==> src/rtl/ring_phase_decoder_pkg.sv <==
// Shared types and constants for the ring phase decoder.
//   state_e : tracking FSM states (hunt for a phase, acquire sequence, locked on ring)
//   ErrCntW : width of the saturating error counter
package ring_phase_decoder_pkg;

  typedef enum logic [1:0] {
    StHunt,
    StAcq,
    StLocked
  } state_e;

  localparam int unsigned ErrCntW = 8;

endpackage

==> src/rtl/ring_phase_decoder_onehot_to_bin.sv <==
// Combinational one-hot to binary converter.
//   vec : one-hot input vector (CNT_SIZE bits)
//   bin : position of the set bit; only meaningful when ok=1
//   ok  : high when exactly one bit of vec is set
module onehot_to_bin #(
  parameter int unsigned CNT_SIZE = 8,
  parameter int unsigned IDX_W    = $clog2(CNT_SIZE)
) (
  input  logic [CNT_SIZE-1:0] vec,
  output logic [IDX_W-1:0]    bin,
  output logic                ok
);

  // OR of the indices of all set bits; exact whenever the input is one-hot.
  always_comb begin
    bin = '0;
    for (int unsigned i = 0; i < CNT_SIZE; i++) begin
      if (vec[i]) begin
        bin = bin | IDX_W'(i);
      end
    end
  end

  // Non-zero with no second bit: clearing the lowest set bit must leave nothing.
  assign ok = (vec != '0) && ((vec & (vec - CNT_SIZE'(1))) == '0);

endmodule

==> src/rtl/ring_phase_decoder.sv <==
// Ring phase decoder: converts a right-rotating one-hot ring phase into a binary
// index, acquires lock on the rotation sequence and flags/counts errors.
//   clk        : clock, rising edge
//   rst        : synchronous active-low reset
//   phase_in   : one-hot phase vector
//   phase_vld  : sample qualifier
//   clr_err    : synchronous clear of err_cnt (wins over a same-cycle error)
//   idx        : binary position of the last good sample
//   idx_vld    : one-cycle pulse when idx is loaded
//   locked     : high while in the locked state
//   err_onehot : one-cycle pulse for a sample that is not exactly one-hot
//   err_seq    : one-cycle pulse for a one-hot sample off the flywheel while locked
//   err_cnt    : saturating count of error pulses
module ring_phase_decoder
  import ring_phase_decoder_pkg::*;
#(
  parameter int unsigned CNT_SIZE = 8,
  parameter int unsigned LOCK_CNT = 3,
  parameter int unsigned MISS_MAX = 2,
  localparam int unsigned IDX_W   = $clog2(CNT_SIZE)
) (
  input  logic                clk,
  input  logic                rst,
  input  logic [CNT_SIZE-1:0] phase_in,
  input  logic                phase_vld,
  input  logic                clr_err,
  output logic [IDX_W-1:0]    idx,
  output logic                idx_vld,
  output logic                locked,
  output logic                err_onehot,
  output logic                err_seq,
  output logic [ErrCntW-1:0]  err_cnt
);

  state_e           state;
  logic [IDX_W-1:0] exp_idx;
  logic [3:0]       match_cnt;
  logic [3:0]       miss_cnt;

  logic [IDX_W-1:0] samp_idx;
  logic             samp_ok;
  logic             hit;
  logic [IDX_W-1:0] samp_prev;
  logic [IDX_W-1:0] exp_prev;
  logic [3:0]       match_inc;
  logic [3:0]       miss_inc;
  logic             err_any;

  onehot_to_bin #(
    .CNT_SIZE(CNT_SIZE),
    .IDX_W   (IDX_W)
  ) u_onehot_to_bin (
    .vec(phase_in),
    .bin(samp_idx),
    .ok (samp_ok)
  );

  // Right rotation: successor of index k is (k-1) mod CNT_SIZE.
  always_comb begin
    samp_prev = (samp_idx == '0) ? IDX_W'(CNT_SIZE - 1) : samp_idx - IDX_W'(1);
    exp_prev  = (exp_idx == '0)  ? IDX_W'(CNT_SIZE - 1) : exp_idx - IDX_W'(1);
    hit       = samp_ok && (samp_idx == exp_idx);
    match_inc = match_cnt + 4'd1;
    miss_inc  = miss_cnt + 4'd1;
    err_any   = phase_vld && (!samp_ok || ((state == StLocked) && !hit));
  end

  assign locked = (state == StLocked);

  always_ff @(posedge clk) begin
    if (!rst) begin
      state      <= StHunt;
      idx        <= '0;
      idx_vld    <= 1'b0;
      err_onehot <= 1'b0;
      err_seq    <= 1'b0;
      err_cnt    <= '0;
      match_cnt  <= '0;
      miss_cnt   <= '0;
      exp_idx    <= '0;
    end else begin
      idx_vld    <= 1'b0;
      err_onehot <= 1'b0;
      err_seq    <= 1'b0;

      if (clr_err) begin
        err_cnt <= '0;
      end else if (err_any && (err_cnt != '1)) begin
        err_cnt <= err_cnt + ErrCntW'(1);
      end

      if (phase_vld) begin
        if (samp_ok) begin
          idx     <= samp_idx;
          idx_vld <= 1'b1;
        end else begin
          err_onehot <= 1'b1;
        end

        unique case (state)
          StHunt: begin
            if (samp_ok) begin
              exp_idx   <= samp_prev;
              match_cnt <= '0;
              state     <= StAcq;
            end
          end
          StAcq: begin
            if (!samp_ok) begin
              state <= StHunt;
            end else if (hit) begin
              exp_idx   <= exp_prev;
              match_cnt <= match_inc;
              if (match_inc == 4'(LOCK_CNT)) begin
                state    <= StLocked;
                miss_cnt <= '0;
              end
            end else begin
              // Resynchronise on the new phase without flagging an error.
              exp_idx   <= samp_prev;
              match_cnt <= '0;
            end
          end
          StLocked: begin
            // Flywheel: the expectation free-runs and ignores sample content.
            exp_idx <= exp_prev;
            if (hit) begin
              miss_cnt <= '0;
            end else begin
              if (samp_ok) begin
                err_seq <= 1'b1;
              end
              miss_cnt <= miss_inc;
              if (miss_inc >= 4'(MISS_MAX)) begin
                state <= StHunt;
              end
            end
          end
          default: state <= StHunt;
        endcase
      end
    end
  end

endmodule

==> config.mk <==
export PLATFORM = asap7
export DESIGN_NAME = ring_phase_decoder
export DESIGN_NICKNAME = d
export VERILOG_FILES = /design/src/rtl/ring_phase_decoder_pkg.sv /design/src/rtl/ring_phase_decoder_onehot_to_bin.sv /design/src/rtl/ring_phase_decoder.sv
export SDC_FILE = /design/constraint.sdc
export NUM_CORES = 1
export LEC_CHECK = 0
export ABC_AREA = 1
export BUFFER_PORTS_ARGS = -buffer_cell BUFx2_ASAP7_75t_R
export CAP_MARGIN = 20
export CORE_MARGIN = 1.2
export CORE_UTILIZATION = 63
export CORNER = BC
export DETAILED_ROUTE_END_ITERATION = 8
export GPL_TIMING_DRIVEN = 1
export PLACE_DENSITY = 0.87
export SLEW_MARGIN = 0
export SYNTH_ARGS = -nofsm -noshare
export SYNTH_HDL_FRONTEND = slang
export SYNTH_HIERARCHICAL = 1
export SYNTH_MINIMUM_KEEP_SIZE = 0
export SYNTH_SLANG_ARGS = --single-unit
==> constraint.sdc <==
# times in ps, capacitances in fF
create_clock -name clk -period 700 [get_ports clk]
set_input_delay 210 -clock clk [delete_from_list [all_inputs] [get_ports clk]]
set_output_delay 210 -clock clk [all_outputs]
set_load 5 [all_outputs]
-- Yosys cells after proc, flatten, opt, wreduce, memory -nomap -nowiden
Index checks and enable logic that the tools add are counted.
- RAM bits: 0
- memories: 0
- word-level logic and storage cells: 88
- ROM bits: 0
- register bits: 27
- bits in latches: 0
- add/subtract/negate cells: 6
- $mul: 0
- reduce and logical (&&, ||, !) cells: 24
- muxes and demuxes: 31
- div/mod/pow operators: 0
- bitwise gates (word level): 4
- shift operators: 0
- magnitude comparators: 1
- equal/unequal tests: 13
- operators by type and width (kind ; count):
    two-way mux 4 bit ; 7
    two-way mux 3 bit ; 9
    two-way mux 2 bit ; 8
    case mux 4 bit (2 select lines) ; 2
    != test 2 bit (second input constant) ; 5
    case mux 3 bit (3 select lines) ; 1
    adder 4 x 1 -> 4 bit (second input constant) ; 2
    adder 8 x 1 -> 8 bit (second input constant) ; 1
    bitwise AND 8 bit ; 1
    logical NOT 8 bit ; 1
    != test 8 bit (second input constant) ; 1
    AND reduction 4 bit ; 2
    nonzero test 8 bit ; 1
    subtractor 8 x 1 -> 8 bit (second input constant) ; 1
    logical NOT 3 bit ; 2
    != test 3 bit (second input constant) ; 2
    case mux 2 bit (3 select lines) ; 1
    AND reduction 6 bit ; 1
    subtractor 3 x 1 -> 3 bit (second input constant) ; 2
    logical AND 1 bit ; 5
    AND reduction 5 bit ; 1
    equality test 4 x 2 -> 1 bit (second input constant) ; 1
    greater-or-equal comparator 4 x 2 -> 1 bit (second input constant) ; 1
    AND reduction 2 bit ; 2
    other kinds (13) ; 19

-- Depth between registers and ports, before layout
Gate-level depths: netlist (run 1).
- word-level depth: 14
- depth in mapped cells: 14

-- By module
The synthesis (run 1) kept the hierarchy.
- by module, submodules not included (module ; sequential area each (µm²) ; area an instance (µm²) ; cells an instance ; instances):
    ring_phase_decoder ; 7.873 ; 26.448 ; 206 ; 1
    onehot_to_bin ; 0.000 ; 2.756 ; 30 ; 1

-- Least setup slack after synthesis (run 1)
OpenSTA, ideal clock, no wires.
- path kind: input -> register
- start: input phase_in[2]
- end: register exp_idx[1]
- arrival time: 388.0 ps
- library setup time: 15.3 ps
- buffers on the path: 1
- required time: 684.7 ps
- stages on the path: 13
- slack: 296.7 ps
- cells stage by stage: NOR2x2 NAND2x2 OAI21x1 NAND2x1 NOR3x1 BUFx4f NAND2x2 NOR2x1 AO21x1 INVx2 AO21x1 NOR2x1 NOR2x1
- elaborated cells on any way between the ends: 23
- classes of those cells: 2 x add/sub; 3 x eq/ne; 11 x mux; 1 x bitwise; 6 x reduce/logical
- RTL lines (item ; line ; text):
    start: declaration ; ring_phase_decoder.sv:24 ; input logic [CNT_SIZE-1:0] phase_in,
    subtractor 8 x 1 -> 8 bit ; ring_phase_decoder_onehot_to_bin.sv:25 ; assign ok = (vec != '0) && ((vec & (vec - CNT_SIZE'(1))) == '0);
    bitwise AND 8 bit ; ring_phase_decoder_onehot_to_bin.sv:25 ;
    logical NOT 8 bit ; ring_phase_decoder_onehot_to_bin.sv:25 ;
    logical AND 1 bit * ; ring_phase_decoder_onehot_to_bin.sv:25 ;
    named net samp_ok ; ring_phase_decoder.sv:41 ; logic samp_ok;
    logical AND 1 bit ; ring_phase_decoder.sv:62 ; hit = samp_ok && (samp_idx == exp_idx);
    two-way mux 3 bit ; ring_phase_decoder.sv:111 ; end else if (hit) begin
    two-way mux 3 bit ; ring_phase_decoder.sv:109 ; if (!samp_ok) begin
    case mux 3 bit (3 select lines) ; ring_phase_decoder.sv:100 ; unique case (state)
    end signal: assignment ; ring_phase_decoder.sv:103 ; exp_idx <= samp_prev;
    end signal: assignment ; ring_phase_decoder.sv:112 ; exp_idx <= exp_prev;
    end signal: assignment ; ring_phase_decoder.sv:120 ; exp_idx <= samp_prev;
    end: declaration ; ring_phase_decoder.sv:36 ; logic [IDX_W-1:0] exp_idx;
Mark *: on every way through the listed nets, which the timed path passes. The rest lies on a longest branch. The select of a mux whose other input is x is not followed.
A chain may end at the register's enable or synchronous reset.

-- Worst setup path after layout (run 1)
- start: input phase_in[1]
- end: register err_cnt[1]
- elaborated cells on any way between the ends: 20
- classes of those cells: 1 x add/sub; 1 x eq/ne; 7 x mux; 1 x bitwise; 10 x reduce/logical
- RTL lines (item ; line ; text):
    subtractor 8 x 1 -> 8 bit ; ring_phase_decoder_onehot_to_bin.sv:25 ;
    bitwise AND 8 bit ; ring_phase_decoder_onehot_to_bin.sv:25 ;
    logical NOT 8 bit ; ring_phase_decoder_onehot_to_bin.sv:25 ;
    logical AND 1 bit * ; ring_phase_decoder_onehot_to_bin.sv:25 ;
    named net samp_ok ; ring_phase_decoder.sv:41 ;
    logical AND 1 bit ; ring_phase_decoder.sv:62 ;
    logical NOT 1 bit ; ring_phase_decoder.sv:65 ; err_any = phase_vld && (!samp_ok || ((state == StLocked) && !hit));
    logical AND 1 bit ; ring_phase_decoder.sv:65 ;
    logical OR 1 bit * ; ring_phase_decoder.sv:65 ;
    logical AND 1 bit * ; ring_phase_decoder.sv:65 ;
    logical AND 1 bit * ; ring_phase_decoder.sv:88 ; end else if (err_any && (err_cnt != '1)) begin
    end signal: assignment ; ring_phase_decoder.sv:89 ; err_cnt <= err_cnt + ErrCntW'(1);
    end: declaration ; ring_phase_decoder.sv:32 ; output logic [ErrCntW-1:0] err_cnt
Mark *: on every way through the listed nets, which the timed path passes. The rest lies on a longest branch.

==> run summary, run 1 <==
internal power = 77.7 uW
DRC violations left = 0
Synth Area per Inst = 0.124 um2
Setup TNS Final = 0 ps
DR vias = 1825
origin of the critical flop-to-flop path = exp_idx[0]
gpl congestion = 0.491
GR Util All Layers = 6.46%
CTS root buf = BUFx2
Boundary Pins = 27
most common cell after layout, fill and taps aside = INVx1
routed len/inst = 1.36 um
CP delay by family, top = compound AO/OA/AOI/OAI gates
post-synth top area share = 27.0%
Worst VDD drop = 0.851 mV
Setup Buffers After CTS = 0
fillers = 234
syn nets = 248
Flop pwr share = 53.5%
most frequent cells in the layout = INVx1 (38), NOR2x1 (30), BUFx2 (30)
sequential share of the synthesized area = 27.0%
Clock Latency Late Sink = 38 ps
Seq cells post-synth = 27
CTS resizes = 0
Warnings, synthesis = 33
CP max-delay cell = AO21x1
Cells after Synth = 236
cells on worst reg2reg path = 5
1st-iter DRT viols = 12
Max Freq = 2430 MHz
FF/Latch Area = 7.87 um2
1st-pass router iterations = 4
Antenna Nets Post-Route = 0
Worst Setup SP = phase_in[1]
Post-DP HPWL = 346 um
relative slew slack = 66.3%
maxcap violations = 0
worst hold endpoint = err_cnt[7]
Final Max Tran Viols = 0
Final period util = 58.7%
CP max FO = 15
hold slack = 38.3 ps
IO buf count = 26
final hold violations = 0
area of the multi-input gates = 18.6 um2
Starting Density = 66.8%
DIE HEIGHT = 9.21 um
crit-path max cell delay = 59 ps
RSZ-0062 raised after global routing = false
min-delay src = err_cnt[7]
# setup viols final = 0
cell taking the most area after synthesis = DFFHQNx1
combinational power share = 24.1%
# diodes = 0
CORE AREA = 43.7 um2
pin count of the biggest net entering global routing = 16
arrival time worst endpoint = 439 ps
# hold bufs at CTS = 0
CTS Buf Count = 3
LEAKAGE = 0.0188 uW
status = completed
crit path launch type = input port
H-tree Lvls = 1
Via density = 5.93
final core utilization = 73.1%
Reg-to-Reg End = err_cnt[1]
NetSw = 38.3 uW
pwr dens = 3630 nW/um2
final WL = 419 um
grt ovf = 0
Hold Path Depth = 1
R2R Setup Slk = 484 ps
Synth Cell Area = 29.2 um2
Critical Path End Type = register
CP Class = in -> reg
first-pass GRT wire length = 750 um
Net Sw Frac = 33.0%
Synth area leaders = DFFHQNx1 (27%), AOI21x1 (9.6%), NOR2x1 (9.0%), NAND3x1 (8.2%), XOR2x2 (8.2%)
WP data required = 728 ps
fraction of layout cells with a size suffix above 1 = 25.8%
vias in the first global route = 1788
register clock-pin slew on the reported worst setup and hold paths = 34 ps
worst path bufs/invs = 3
Hold WC Path Type = reg -> reg
final worst path period need = 411 ps
fin nets = 273
clk buf depth = 2
Clk pwr share = 22.4%
critical path cell sequence = BUFx2 > NOR2x2 > NAND2x2 > INVx2 > AOI21x1 > NAND2x1 > NOR3x1 > INVx1 > AO21x1 > AO21x1 > AOI21x1
Cell variety after synth = 32
CTS tree = done
Worst-Margin Slew = 108 ps
clk sinks = 27
Core Rows = 24
die footprint = 84.8 um2
layout overhead on the synthesized area = 9.44%
Die Wd = 9.21 um
Max Clock Skew = 3.32 ps
## worst reg2reg max path, stage delays in order, from the launching register on
cell	delay (ps)
DFFHQNx1	59
XOR2x1	31
NAND3x2	15
AO21x1	58
AO21x1	34
AOI21x1	9
## cells in the mapped netlist (all sizes together)
| cell type | number |
|---|---|
| XOR2 | 16 |
| NOR3 | 1 |
| NOR2 | 33 |
| NAND2 | 23 |
| OA211 | 3 |
| AND2 | 2 |
| XNOR2 | 4 |
| AO21 | 16 |
| AND3 | 3 |
| OR4 | 2 |
| OA21 | 1 |
| DFFHQN | 27 |
| BUF | 6 |
| OR5 | 1 |
| OR2 | 1 |
| AOI21 | 24 |
| NAND3 | 16 |
| OAI21 | 14 |
| INV | 42 |
| AND4 | 1 |
## state kept, by name, indices dropped and copies added (netlist names)
signal,cells
err_onehot,1
state,2
idx_vld,1
exp_idx,3
err_seq,1
miss_cnt,4
idx,3
match_cnt,4
err_cnt,8
## layout make-up
class	count	share of cell area, %
Timing Repair Buffer	26	5.93
Sequential cell	27	24.6
Tap cell	48	4.38
Multi-Input combinational cell	161	58.1
Clock buffer	4	0.912
Inverter	42	6.02
## cell families after synthesis
group                  Yosys count  share of synthesized area (%)
AO/OA/AOI/OAI                   58                           21.6
XOR/XNOR                        20                           11.0
buffers and inverters           48                           9.44
AND/OR/NAND/NOR                 83                           31.0
flip-flops                      27                           27.0
## stage by stage
| stage | setup slack (ps) | instance area (um2) | std cells | power (uW) |
|---|---|---|---|---|
| final | 289 | 32.0 | 308 | 116 |
| after global routing | 281 | 32.0 | 308 | 119 |
| after CTS | 289 | 32.0 | 308 | 116 |
| after detailed placement | 248 | 31.7 | 304 | 92.4 |
| after floorplan | 297 | 29.2 | 236 | 88.2 |
| after global placement | 252 | 31.7 | 304 | 92.3 |
## power by group through the flow
stage | Sequential (uW) | Combinational [uW] | Clock (uW)
after floorplan | 64.2 | 24.0 | 0
after global placement | 64.4 | 27.9 | 0
after detailed placement | 64.3 | 28.1 | 0
after CTS | 62.1 | 28.1 | 25.9
after global routing | 62.2 | 29.4 | 27.6
final | 62.1 | 28.0 | 26.0
## how the worst max path moves through the flow
| stage | to | slack (ps) | cells past startpoint |
|---|---|---|---|
| after floorplan | exp_idx[1] | 297 | 13 |
| after CTS | err_cnt[1] | 289 | 11 |
| after detailed placement | err_cnt[1] | 248 | 11 |
| final | err_cnt[1] | 289 | 11 |
| after global placement | err_cnt[1] | 252 | 11 |
| after global routing | err_cnt[2] | 281 | 11 |
## routing by layer
metal / GRT usage [%] / wire length, um
M2: 14.0 / 172
M7: 0 / 0
M5: 1.91 / 11
M4: 2.08 / 29
M6: 0 / 0
M3: 13.2 / 206
No activity file was read; power rests on OpenSTA's default activity.
==> run 2, diff against run 1 <==
CORE_UTILIZATION = 59   (was 63)
PLACE_DENSITY = 0.82   (was 0.87)
clock period = 380 ps   (was 700 ps; I/O delays follow)
==> run 2 against run 1 <==
Via count fell by 0.44%. Clock power rose to 3.2 times the previous value. Clock skew rose by 0.16 ps. Die area rose by 5.0%. Highest routed layer unchanged. Final cell count rose by 0.97%. First-iteration DRC count rose by 130%. Sequential cell count did not move. Final area rose by 1.6%. Critical path depth rose by 2. Combinational power rose by 85%.
==> run summary, run 2 (synthesis gave the netlist of run 1 again) <==
most frequent cells in the layout = INVx1 (38), NOR2x1 (30), BUFx2 (29)
# hold bufs at CTS = 0
Worst VDD drop = 2.44 mV
CTS tree = done
crit path launch type = input port
Hold WC Path Type = reg -> reg
register clock-pin slew on the reported worst setup and hold paths = 36 ps
R2R Setup Slk = 183 ps
routed len/inst = 1.39 um
final worst path period need = 303 ps
CORE AREA = 47.0 um2
gpl congestion = 0.523
relative slew slack = 67.3%
Final period util = 79.7%
RSZ-0062 raised after global routing = false
fraction of layout cells with a size suffix above 1 = 26.1%
Antenna Nets Post-Route = 0
1st-iter DRT viols = 28
Setup Buffers After CTS = 0
Final Max Tran Viols = 0
final non-filler cell total = 311
area of placed instances = 31.8 um2
M3 wire length = 205 um
most common cell after layout, fill and taps aside = INVx1
fin nets = 274
final WL = 431 um
CTS root buf = BUFx2
Routed M2 length = 180 um
CP max-delay cell = NAND2x2
CP Class = in -> reg
Biggest register = err_cnt
IO buf count = 26
Starting Density = 62.1%
clk buf depth = 2
layout overhead on the synthesized area = 11.2%
Max Clock Skew = 3.48 ps
CTS Buf Count = 3
Max Freq = 3300 MHz
Via density = 5.84
grt ovf = 0
Post-DP HPWL = 356 um
Clock Latency Late Sink = 39 ps
DR WL M4 = 33 um
# setup viols final = 0
1st-pass router iterations = 3
clk sinks = 27
WP data required = 411 ps
largest registers = err_cnt: 8 flops, match_cnt: 4 flops, miss_cnt: 4 flops
DR vias = 1817
Critical Path End Type = register
maxcap violations = 0
first-pass GRT wire length = 732 um
LEAKAGE = 0.0194 uW
pin count of the biggest net entering global routing = 17
critical path cell sequence = BUFx2 > NOR2x2 > NAND2x2 > OAI21x1 > NAND2x1 > NOR3x1 > NAND2x2 > NOR2x1 > AO21x1 > INVx2 > AO21x1 > NOR2x1 > NOR2x1
arrival time worst endpoint = 333 ps
Largest register FFs = 8
DRC violations left = 0
Setup TNS Final = 0 ps
critical path's most frequent cell = NOR2x1
pwr dens = 7660 nW/um2
CP max FO = 9
final hold violations = 0
Worst-Margin Slew = 105 ps
placed cells = 307
CTS resizes = 0
H-tree Lvls = 1
fin area = 32.5 um2
Boundary Pins = 27
status = completed
die footprint = 89.0 um2
DIE HEIGHT = 9.44 um
Core Rows = 25
Die Wd = 9.44 um
GR Util All Layers = 6.29%
# diodes = 0
crit-path max cell delay = 30 ps
vias in the first global route = 1734
## run 2: area by class of cell
type                            instances  area (um2)
Multi-Input combinational cell        161        18.6
Timing Repair Buffer                   27        1.98
Sequential cell                        27        7.87
Tap cell                               50        1.46
Fill cell                             253        14.6
Clock buffer                            4       0.656
Inverter                               42        1.92
## run 2: stage by stage
step	hold slack, ps	utilization (%)	worst slack [ps]	total power (uW)
after floorplan	35.3	-	72.7	162
after global placement	36.1	67.7	36.5	170
after detailed placement	36.8	67.7	30.9	170
after CTS	39.1	69.1	77.1	250
after global routing	40.2	69.1	65.5	255
final	38.7	69.1	77.3	249
## run 2: power by group
group	switching [uW]	leakage [uW]	internal (uW)
Clock	36.2	0.000587	46.1
Sequential	4.00	0.00444	111
Combinational	33.1	0.0143	18.6
## run 2: per-layer routing
metal / share of wire [%] / track usage, %
M4: 7.7 / 2.02
M6: 0 / 0
M7: 0 / 0
M5: 2.6 / 1.96
M2: 42 / 14.0
M3: 48 / 12.4
## run 2: path summary, 6_finish.rpt
check / from / to / depth (start not counted)
min reg2reg: err_cnt[7] / err_cnt[7] / 1
max: phase_in[1] / exp_idx[1] / 13
max reg2reg: exp_idx[0] / err_cnt[2] / 6
min: err_cnt[7] / err_cnt[7] / 1
## run 2: critical path: cells and delay by family
family                 cells  cell delay [ps]
AOI/OAI and AO/OA          3               52
buffers and inverters      2               30
and+or+nand+nor            8              135
